===== config.mk =====
export PLATFORM = asap7
export DESIGN_NAME = branch_sequencer
export DESIGN_NICKNAME = d
export VERILOG_FILES = /design/src/rtl/branch_sequencer.sv
export SDC_FILE = /design/constraint.sdc
export NUM_CORES = 1
export LEC_CHECK = 0
export ABC_AREA = 1
export BUFFER_PORTS_ARGS = -buffer_cell BUFx2_ASAP7_75t_R
export CORE_MARGIN = 2
export CORE_UTILIZATION = 25
export CORNER = BC
export CTS_BUF_LIST = BUFx4_ASAP7_75t_R BUFx8_ASAP7_75t_R
export DETAILED_ROUTE_END_ITERATION = 7
export HOLD_SLACK_MARGIN = 10.0
export SYNTH_ARGS = -nofsm -noshare
export SYNTH_HDL_FRONTEND = slang
export SYNTH_SLANG_ARGS = --single-unit

===== constraint.sdc =====
# times in ps, capacitances in fF
create_clock -name clock -period 440 [get_ports clock]
set_input_delay 88 -clock clock [delete_from_list [all_inputs] [get_ports clock]]
set_output_delay 88 -clock clock [all_outputs]
set_load 2 [all_outputs]

===== src/rtl/branch_sequencer.sv =====
// Moore sequencer for the execute steps T3..T6 of conditional branches.
// Drives the datapath strobes that test CON, form PC+offset and conditionally load PC.
module branch_sequencer #(
  parameter logic [4:0] BR_OPCODE  = 5'b10010,
  parameter bit         EARLY_EXIT = 1'b1
) (
  input  logic        clock,
  input  logic        reset,
  input  logic        start,
  input  logic [31:0] ir,
  input  logic        stall,
  input  logic        con,
  output logic        busy,
  output logic        done,
  output logic        illegal,
  output logic        taken,
  output logic        gra,
  output logic        rout,
  output logic        con_in,
  output logic        pc_out,
  output logic        y_in,
  output logic        c_out,
  output logic        alu_add,
  output logic        z_in,
  output logic        zlow_out,
  output logic        pc_in
);

  typedef enum logic [2:0] {
    S_IDLE = 3'd0,
    S_T3   = 3'd1,
    S_T4   = 3'd2,
    S_T5   = 3'd3,
    S_T6   = 3'd4,
    S_DONE = 3'd5
  } state_t;

  state_t r_state;
  state_t w_next;
  logic   r_taken;
  logic   r_illegal;
  logic   w_is_branch;
  logic   w_unused_ir;

  assign w_is_branch = (ir[31:27] == BR_OPCODE);
  assign w_unused_ir = &{1'b0, ir[26:0]};

  always_ff @(posedge clock) begin
    if (reset) begin
      r_state <= S_IDLE;
    end else begin
      r_state <= w_next;
    end
  end

  // Outcome is captured only on an unstalled exit from T4; illegal on every accepted start.
  always_ff @(posedge clock) begin
    if (reset) begin
      r_taken   <= 1'b0;
      r_illegal <= 1'b0;
    end else begin
      if (r_state == S_T4 && !stall) begin
        r_taken <= con;
      end
      if (r_state == S_IDLE && start) begin
        r_illegal <= !w_is_branch;
      end
    end
  end

  assign taken   = r_taken;
  assign illegal = r_illegal;

  always_comb begin
    w_next   = r_state;
    busy     = (r_state != S_IDLE);
    done     = 1'b0;
    gra      = 1'b0;
    rout     = 1'b0;
    con_in   = 1'b0;
    pc_out   = 1'b0;
    y_in     = 1'b0;
    c_out    = 1'b0;
    alu_add  = 1'b0;
    z_in     = 1'b0;
    zlow_out = 1'b0;
    pc_in    = 1'b0;
    case (r_state)
      S_IDLE: begin
        if (start) begin
          w_next = w_is_branch ? S_T3 : S_DONE;
        end
      end
      S_T3: begin
        if (!stall) begin
          gra    = 1'b1;
          rout   = 1'b1;
          con_in = 1'b1;
          w_next = S_T4;
        end
      end
      S_T4: begin
        if (!stall) begin
          pc_out = 1'b1;
          y_in   = 1'b1;
          w_next = (EARLY_EXIT && !con) ? S_DONE : S_T5;
        end
      end
      S_T5: begin
        if (!stall) begin
          c_out   = 1'b1;
          alu_add = 1'b1;
          z_in    = 1'b1;
          w_next  = S_T6;
        end
      end
      S_T6: begin
        if (!stall) begin
          zlow_out = 1'b1;
          pc_in    = r_taken;
          w_next   = S_DONE;
        end
      end
      S_DONE: begin
        done   = 1'b1;
        w_next = S_IDLE;
      end
      default: begin
        w_next = S_IDLE;
      end
    endcase
  end

endmodule

===== asap7_excerpts/config.mk =====
# Some lines of asap7/config.mk
# A value set with ?= is a default, which the design's own settings replace.
export DONT_USE_CELLS          = *x1p*_ASAP7* *xp*_ASAP7*
export DONT_USE_CELLS          += SDF* ICG*
export MIN_ROUTING_LAYER       ?= M2
export MIN_CLK_ROUTING_LAYER   ?= M4
export MAX_ROUTING_LAYER       ?= M7

===== asap7_excerpts/tech.lef =====
# Some lines of asap7/lef/asap7_tech_1x_201209.lef
LAYER M2
  TYPE ROUTING ;
  DIRECTION HORIZONTAL ;
  WIDTH 0.018 ;
  PITCH 0.045 0.036 ;
END M2
LAYER M3
  TYPE ROUTING ;
  DIRECTION VERTICAL ;
  PITCH 0.036 ;
  WIDTH 0.018 ;
END M3
LAYER M4
  TYPE ROUTING ;
  DIRECTION HORIZONTAL ;
  PITCH 0.048 ;
  WIDTH 0.024 ;
END M4
LAYER M5
  TYPE ROUTING ;
  DIRECTION VERTICAL ;
  PITCH 0.048 ;
  WIDTH 0.024 ;
END M5
LAYER M6
  TYPE ROUTING ;
  DIRECTION HORIZONTAL ;
  PITCH 0.064 ;
  WIDTH 0.032 ;
END M6
LAYER M7
  TYPE ROUTING ;
  DIRECTION VERTICAL ;
  PITCH 0.064 ;
  WIDTH 0.032 ;
  TYPE ROUTING ;
  DIRECTION VERTICAL ;
END M7
# Some lines of asap7/lef/asap7sc7p5t_28_R_1x_220121a.lef
SITE asap7sc7p5t
  CLASS CORE ;
  SIZE 0.054 BY 0.270 ;
END asap7sc7p5t

===== asap7_excerpts/setRC.tcl =====
# Some lines of asap7/setRC.tcl
# kohm/um and fF/um, for estimates until the routed wires are extracted.
set_layer_rc -layer M2 -resistance 4.62311E-02 -capacitance 1.84542E-01
set_layer_rc -layer M3 -resistance 3.63251E-02 -capacitance 1.53955E-01
set_layer_rc -layer M4 -resistance 2.03083E-02 -capacitance 1.89434E-01
set_layer_rc -layer M5 -resistance 1.93005E-02 -capacitance 1.71593E-01
set_layer_rc -layer M6 -resistance 1.18619E-02 -capacitance 1.76146E-01
set_layer_rc -layer M7 -resistance 1.25311E-02 -capacitance 1.47030E-01
set_wire_rc -signal -resistance 3.23151E-02 -capacitance 1.73323E-01
set_wire_rc -clock -resistance 5.13971E-02 -capacitance 1.44549E-01

===== asap7_excerpts/cells.lib =====
/* Excerpt of the cell library that the flow read, with its values unchanged. Cells: for some kinds
   of gate, the type with the most instances after synthesis. It also covers part of the worst setup
   path after layout. Some of that path's arcs have their delay table, with only the index points
   near the path's slews and loads. The other tables are samples, cut to their first index points.
   All files have the units and conditions of the first. Everything else is left out. */
/* asap7/lib/NLDM/asap7sc7p5t_AO_RVT_FF_nldm_211120.lib.gz */
library (asap7sc7p5t_AO_RVT_FF_nldm_211120) {
  delay_model : table_lookup;
  capacitive_load_unit (1,ff);
  leakage_power_unit : "1pW";
  time_unit : "1ps";
  voltage_unit : "1V";
  nom_temperature : 0;
  nom_voltage : 0.77;
  operating_conditions (PVT_0P77V_0C) {
    process : 1;
    temperature : 0;
    voltage : 0.77;
  }
  power_lut_template (power_template_7x7_x1) {
    variable_1 : input_transition_time;
    variable_2 : total_output_net_capacitance;
  }
  cell (AOI21x1_ASAP7_75t_R) {
    area : 0.11664;
    leakage_power () {
      value : 80.7926;
    }
    pin (Y) {
      direction : output;
      function : "(!A1 * !B) + (!A2 * !B)";
      internal_power () {
        related_pin : "B";
        when : "(!A1 * !A2)";
        rise_power (power_template_7x7_x1) {
          index_1 ("5, 10");
          index_2 ("0.36, 0.72");
          values ( \
            "0.3248, 0.329582", \
            "0.319334, 0.321987" \
          );
        }
      }
    }
    pin (A1) {
      direction : input;
      capacitance : 1.23979;
    }
    pin (A2) {
      direction : input;
      capacitance : 1.08977;
    }
    pin (B) {
      direction : input;
      capacitance : 1.24162;
    }
  }
}
/* asap7/lib/NLDM/asap7sc7p5t_INVBUF_RVT_FF_nldm_220122.lib.gz */
library (asap7sc7p5t_INVBUF_RVT_FF_nldm_211120) {
  lu_table_template (delay_template_7x7_x1) {
    variable_1 : input_net_transition;
    variable_2 : total_output_net_capacitance;
  }
  cell (BUFx2_ASAP7_75t_R) {
    area : 0.0729;
    pin (Y) {
      direction : output;
      function : "A";
      timing () {
        related_pin : "A";
        timing_sense : positive_unate;
        timing_type : combinational;
        cell_rise (delay_template_7x7_x1) {
          index_1 ("5, 10");
          index_2 ("1.44, 2.88");
          values ( \
            "12.833, 15.1458", \
            "14.375, 16.6819" \
          );
        }
        cell_fall (delay_template_7x7_x1) {
          index_1 ("5, 10");
          index_2 ("1.44, 2.88, 5.76");
          values ( \
            "13.3951, 15.6055, 19.421", \
            "15.033, 17.2451, 21.0313" \
          );
        }
      }
    }
    pin (A) {
      direction : input;
      capacitance : 0.577042;
    }
  }
  cell (INVx1_ASAP7_75t_R) {
    area : 0.04374;
    leakage_power () {
      value : 32.6162;
    }
    pin (Y) {
      direction : output;
      function : "!A";
      timing () {
        related_pin : "A";
        timing_sense : negative_unate;
        timing_type : combinational;
        cell_rise (delay_template_7x7_x1) {
          index_1 ("5, 10, 20");
          index_2 ("2.88, 5.76, 11.52");
          values ( \
            "10.9386, 18.4988, 33.611", \
            "12.5882, 20.1878, 35.2695", \
            "16.0743, 23.6779, 38.7117" \
          );
        }
      }
    }
    pin (A) {
      direction : input;
      capacitance : 0.683716;
    }
  }
}
/* asap7/lib/NLDM/asap7sc7p5t_OA_RVT_FF_nldm_211120.lib.gz */
library (asap7sc7p5t_OA_RVT_FF_nldm_211120) {
  cell (OAI21x1_ASAP7_75t_R) {
    area : 0.11664;
    leakage_power () {
      value : 91.5746;
    }
    pin (Y) {
      direction : output;
      function : "(!A1 * !A2) + (!B)";
    }
    pin (A1) {
      direction : input;
      capacitance : 1.23921;
    }
    pin (A2) {
      direction : input;
      capacitance : 1.07892;
    }
    pin (B) {
      direction : input;
      capacitance : 1.37889;
    }
  }
}
/* asap7/lib/NLDM/asap7sc7p5t_SIMPLE_RVT_FF_nldm_211120.lib.gz */
library (asap7sc7p5t_SIMPLE_RVT_FF_nldm_250407) {
  lu_table_template (delay_template_7x7) {
    variable_1 : input_net_transition;
    variable_2 : total_output_net_capacitance;
  }
  cell (AND2x2_ASAP7_75t_R) {
    area : 0.08748;
    pin (Y) {
      direction : output;
      function : "(A * B)";
      timing () {
        related_pin : "A";
        timing_sense : positive_unate;
        timing_type : combinational;
        cell_rise (delay_template_7x7) {
          index_1 ("5, 10, 20");
          index_2 ("1.44, 2.88");
          values ( \
            "14.6598, 17.17", \
            "15.6383, 18.1461", \
            "17.3846, 19.9057" \
          );
        }
      }
    }
    pin (A) {
      direction : input;
      capacitance : 0.565527;
    }
    pin (B) {
      direction : input;
      capacitance : 0.577011;
    }
  }
  cell (AND4x2_ASAP7_75t_R) {
    area : 0.11664;
    pin (Y) {
      direction : output;
      function : "(A * B * C * D)";
      timing () {
        related_pin : "B";
        timing_sense : positive_unate;
        timing_type : combinational;
        cell_rise (delay_template_7x7) {
          index_1 ("10, 20, 40");
          index_2 ("1.44, 2.88");
          values ( \
            "26.0284, 29.3006", \
            "28.0405, 31.3066", \
            "31.7898, 35.1173" \
          );
        }
      }
    }
    pin (A) {
      direction : input;
      capacitance : 0.656848;
    }
    pin (B) {
      direction : input;
      capacitance : 0.613642;
    }
    pin (C) {
      direction : input;
      capacitance : 0.611367;
    }
    pin (D) {
      direction : input;
      capacitance : 0.629098;
    }
  }
}
/* asap7/lib/NLDM/asap7sc7p5t_SEQ_RVT_FF_nldm_220123.lib */
library (asap7sc7p5t_SEQ_RVT_FF_nldm_220123) {
  power_lut_template (passive_power_template_7x1) {
    variable_1 : input_transition_time;
  }
  cell (DFFHQNx1_ASAP7_75t_R) {
    area : 0.2916;
    leakage_power () {
      value : 150.698;
    }
    pin (QN) {
      direction : output;
      function : "IQN";
    }
    pin (CLK) {
      direction : input;
      capacitance : 0.52201;
      internal_power () {
        when : "(!D * !QN)";
        fall_power (passive_power_template_7x1) {
          index_1 ("5, 10");
          values ( \
            "0.729938, 0.724046" \
          );
        }
      }
    }
    pin (D) {
      direction : input;
      capacitance : 0.62135;
    }
    ff (IQN,IQNN) {
      clocked_on : "CLK";
      next_state : "!D";
    }
  }
}

## After elaboration in Yosys (flattened, before gate mapping)

Index checks and enable logic that the tools add are counted.

- Register bits after elaboration: 5
- Bits in latches: 0
- Bits in writable memories: 0
- Memory bits (read-only): 0
- Output and inout port bits: 14
- Logic and storage cells: 37
- Memories kept: 0

- $add $sub $neg: 0
- Multiply operators: 0
- Divide/modulo/power cells: 0
- Order comparisons: 0
- Equal/unequal tests: 11
- Shifts and indexed selects: 0
- Mux-type cells: 16
- Bitwise gates (word level): 0
- Reductions and logical operators: 7

Operator list:

| kind | number |
|---|---|
| $mux W3 | 7 |
| $pmux W3 S5 | 1 |
| $ne A2 B2 Y1 const B | 5 |
| $mux W1 | 8 |
| $eq A3 B2 Y1 const B | 2 |
| $eq A3 B3 Y1 const B | 2 |
| $eq A5 B5 Y1 const B | 1 |
| $reduce_and A5 Y1 | 1 |
| $eq A3 B1 Y1 const B | 1 |
| $logic_not A3 Y1 | 1 |
| $reduce_bool A3 Y1 | 1 |
| $logic_and A1 B1 Y1 | 2 |
| $logic_not A1 Y1 | 2 |

## Logic depth before layout (Yosys ltp)

- Depth in word-level cells: 4
- Gate-level depth with buffers: 8
- Mapped depth without buffers: 7

## Worst setup path after synthesis

No wires, ideal clock.

- Path type: input -> output
- Start point: in stall
- End point: out y_in
- Arrival: 154.5 ps
- Data required time: 352.0 ps
- Path slack: 197.5 ps
- Stages: 4
- Buffers on the path: 2
- Path through: INVx1 > AND3x1 > BUFx3 > BUFx2

- Cells in the longest elaborated chain, start to end: 2

RTL lines:

| what | RTL line | RTL |
|---|---|---|
| from (decl) | 11 | `input logic stall,` |
| $mux W1 (2 in a row) | -- |  |
| to (decl) | 21 | `output logic y_in,` |

Every way passes these cells.

## Worst setup path after layout

- Start point: in stall
- End point: out pc_in

- Cells in the longest elaborated chain, start to end: 2

RTL lines:

| what | RTL line | RTL |
|---|---|---|
| $mux W1 | 118 | `if (!stall) begin` |
| $mux W1 | 88 | `case (r_state)` |
| to (decl) | 26 | `output logic pc_in` |

Every way passes these cells.

## Use of the excerpt's cells after synthesis

Cells by type:

| cell type | number | area of all instances (µm²) |
|---|---|---|
| INVx1 | 9 | 0.394 |
| AOI21x1 | 7 | 0.816 |
| OAI21x1 | 6 | 0.700 |
| DFFHQNx1 | 5 | 1.458 |
| BUFx2 | 5 | 0.364 |
| AND4x2 | 2 | 0.233 |
| AND2x2 | 1 | 0.087 |
| other types (12) | 29 | 3.164 |
| total | 64 | 7.217 |

## Cell delays on the worst setup path of the routed design

Extracted parasitics: loads include the wires, and delays are computed at the effective capacitance, not at the whole load.

- Path type: input -> output
- Input arrival: 88.0 ps

Arcs:

| cell type | pins | transitions | input wire delay (ps) | input slew (ps) | load capacitance (fF) | arc delay (ps) | output arrival (ps) |
|---|---|---|---|---|---|---|---|
| BUFx2 | A to Y | fall to fall | 0.1 | 0.2 | 1.82 | 12.4 | 100.4 |
| INVx1 | A to Y | fall to rise | 0.0 | 8.0 | 5.37 | 18.2 | 118.7 |
| AND4x2 | B to Y | rise to rise | 0.1 | 34.9 | 1.23 | 30.3 | 149.2 |
| AND2x2 | A to Y | rise to rise | 0.1 | 11.8 | 0.65 | 14.6 | 163.8 |
| BUFx2 | A to Y | rise to rise | 0.0 | 6.3 | 2.25 | 14.4 | 178.3 |

- Arrival: 178.5 ps
- Data required time: 352.0 ps
- Path slack: 173.5 ps

==> metrics.md <==
| Metric | Value |
|---|---|
| Hold Path Class | `flop to flop` |
| Synth Register Bits | `5` |
| Maximum resistive drop on vdd | `a little over 6 mV` |
| Minimum clock period | `between 200 and 300 ps` |
| DRT M2 WL | `58 um` |
| Mapped Area | `about 7.2 um^2` |
| GRT Residual Overflow | `0` |
| Drt pass-1 iters | `2` |
| Drt first-iter violations | `5` |
| Critical-path top delay cell | `AND4x2` |
| Htree depth | `1` |
| Largest net degree at the start of global routing | `10` |
| RSZ-0062 raised after global routing | `no` |
| First-pass GRT wire length | `around 260 um` |
| Share of cells above drive strength 1 | `between 40% and 50%` |
| Worst setup EP type | `output pin` |
| Starting Density | `26.6%` |
| Via count | `552` |
| Die Area | `slightly below 90 um^2` |
| Area grow syn2layout | `33.9%` |
| FF-to-FF Start | `r_state[1]` |
| M4 wire length | `20 um` |
| Crit path from | `stall` |
| Crit path to | `pc_in` |
| Clock Sinks | `5` |
| Num ports | `51` |
| Slew Viols, Final | `0` |
| Worst Reg-to-Reg Cells | `7` |
| Crit path max-delay family | `buffers and inverters` |
| Layout fillers | `between 100 and 150` |
| Most common cell after layout, fill and taps aside | `BUFx2` |
| Die Ht | `roughly 9.4 um` |
| Syn. warnings | `1` |
| Yosys top cell area share | `20.2%` |
| Vias in the first global route | `536` |
| Setup slack, reg-to-reg | `roughly 270 ps` |
| Detail-routed via count per cell | `between 4 and 5` |
| Worst reg2reg path endpoint | `r_state[2]` |
| I/O Buffers | `23` |
| CP Cell Sequence | `BUFx2, INVx1, AND4x2, AND2x2, BUFx2` |
| Crit path launch type | `primary input` |
| Post_cts resized | `0` |
| Yosys cell types | `19` |
| Placed insts | `roughly 120` |
| Post-DRT Antenna Nets | `0` |
| Clk buf depth | `2` |
| Slew margin rel. | `between 70% and 80%` |
| Crit Path Class | `primary input to output pin` |
| Routability Congestion | `roughly 0.46` |
| Buffer and inverter count on the worst path | `3` |
| Cells after Synth | `64` |
| Worst path max stage delay | `just over 30 ps` |
| Post-synthesis sequential area ratio | `20.2%` |
| Core ar. | `between 20 and 30 um^2` |
| Nets | `approximately 120` |
| Final setup vio count | `0` |
| Synth area leaders | `DFFHQNx1 20%, AOI21x1 11%, OAI21x1 9.7%` |
| M3 wire len | `~61 um` |
| Syn Area/Cell | `0.113 um^2` |
| Hold bufs inserted after CTS | `0` |
| Worst endpoint required time | `352 ps` |
| PD cells | `between 15000 and 20000 mW/mm^2` |
| DR WL/cell | `~1.3 um` |
| Setup_tns | `0 ps` |
| Fin Clk Skew | `0.604 ps` |
| Status | `completed` |
| Final wirelength | `around 150 um` |
| Worst-path clk slew | `8 ps` |
| Final worst-path cycle share | `approximately 61%` |
| Final Non-Filler Cells | `approximately 120` |
| Most numerous cell on the critical path | `BUFx2` |
| Root buffer cell | `BUFx4` |
| Cell taking the most area after synthesis | `DFFHQNx1` |
| Commonest cells after routing, fill and taps aside | `23 x BUFx2, 9 x INVx1, 7 x AOI21x1` |
| Worst-Skew Late Latency | `between 30 and 40 ps` |
| CP Max Fanout | `6` |
| Die W | `approximately 9.4 um` |
| Postcts setup bufs | `0` |
| Final Hold Viols | `0` |
| Num CTS Buffers | `3` |
| Row count | `19` |
| Crit path depth | `5` |
| Critical path arrival | `around 180 ps` |
| Fmax | `approximately 3.8 GHz` |
| GRT Total Usage | `2.26%` |
| Worst-Margin Slew | `73.1 ps` |
| Max_cap viols | `0` |
| Static leakage | `0.00551 uW` |
| Net Count, Synth | `101` |
| Post-DP HPWL | `~130 um` |
| Residual DRC count | `0` |
| Diodes inserted | `0` |
| TritonCTS clock tree | `done` |
-- area by class of cell --
cell class / instances / area, um^2 / area share (%)
Multi-Input combinational cell: 40 / 4.45 / 46.0
Timing Repair Buffer: 23 / 1.68 / 17.3
Sequential cell: 5 / 1.46 / 15.1
Tap cell: 38 / 1.11 / 11.5
Inverter: 11 / 0.569 / 5.88
Clock buffer: 4 / 0.408 / 4.22
-- stage by stage --
stage	setup WS, ps	instance area, um^2	hold slack [ps]	util [%]	power, uW
after CTS	173	9.67	46.3	35.6	159
after detailed placement	173	9.26	45.6	34.1	130
after floorplan	198	7.22	44.0	-	120
after global routing	169	9.67	48.4	35.6	164
final	173	9.67	46.1	35.6	157
after global placement	173	9.26	45.6	34.1	129
-- where the power goes --
group          total (uW)  switching, uW  internal [uW]
clock network        29.0           7.51           21.5
logic                88.7           53.6           35.1
registers            39.3           12.6           26.6
-- synthesized netlist by cell type (all sizes together) --
| master | n |
|---|---|
| NAND3 | 2 |
| NOR2 | 9 |
| AOI21 | 7 |
| OA21 | 1 |
| BUF | 8 |
| INV | 11 |
| AND4 | 2 |
| AND3 | 4 |
| DFFHQN | 5 |
| AND2 | 1 |
| OAI21 | 6 |
| NAND2 | 7 |
| AO21 | 1 |
-- tightest hold or removal path: stages, from the launching register on --
cell      delay (ps)
DFFHQNx1          36
AO21x1            15
AOI21x1            6
-- registers in the layout (all words and copies together), names as in the netlist --
register	cells
illegal	1
r_state	3
taken	1
-- how the worst min path moves through the flow --
stage,start,endpoint,slack [ps],cells after the start
2_1_floorplan,illegal,illegal,44,2
3_3_place_gp,illegal,illegal,46,2
3_5_place_dp,illegal,illegal,46,2
4_1_cts,illegal,illegal,46,2
5_1_grt,illegal,illegal,48,2
6_report,illegal,illegal,46,2
-- layer usage --
| metal | up-vias | global-route usage (%) | share of wire (%) |
|---|---|---|---|
| M7 | - | 0 | 0 |
| M6 | 0 | 0 | 0 |
| M5 | 0 | 2.01 | 9.1 |
| M4 | 19 | 1.43 | 13 |
| M3 | 31 | 3.59 | 40 |
| M2 | 267 | 4.27 | 38 |
| M1 | 235 | - | - |
-- kinds of logic (layout without fill, tap and decap cells) --
group	Yosys count	in the layout	synth area share, %
AND/OR/NAND/NOR	25	25	38.0
flip-flops	5	5	20.2
buffers and inverters	19	38	18.2
AO/OA/AOI/OAI	15	15	23.6
Note: power is estimated with default switching activity, not from simulation.
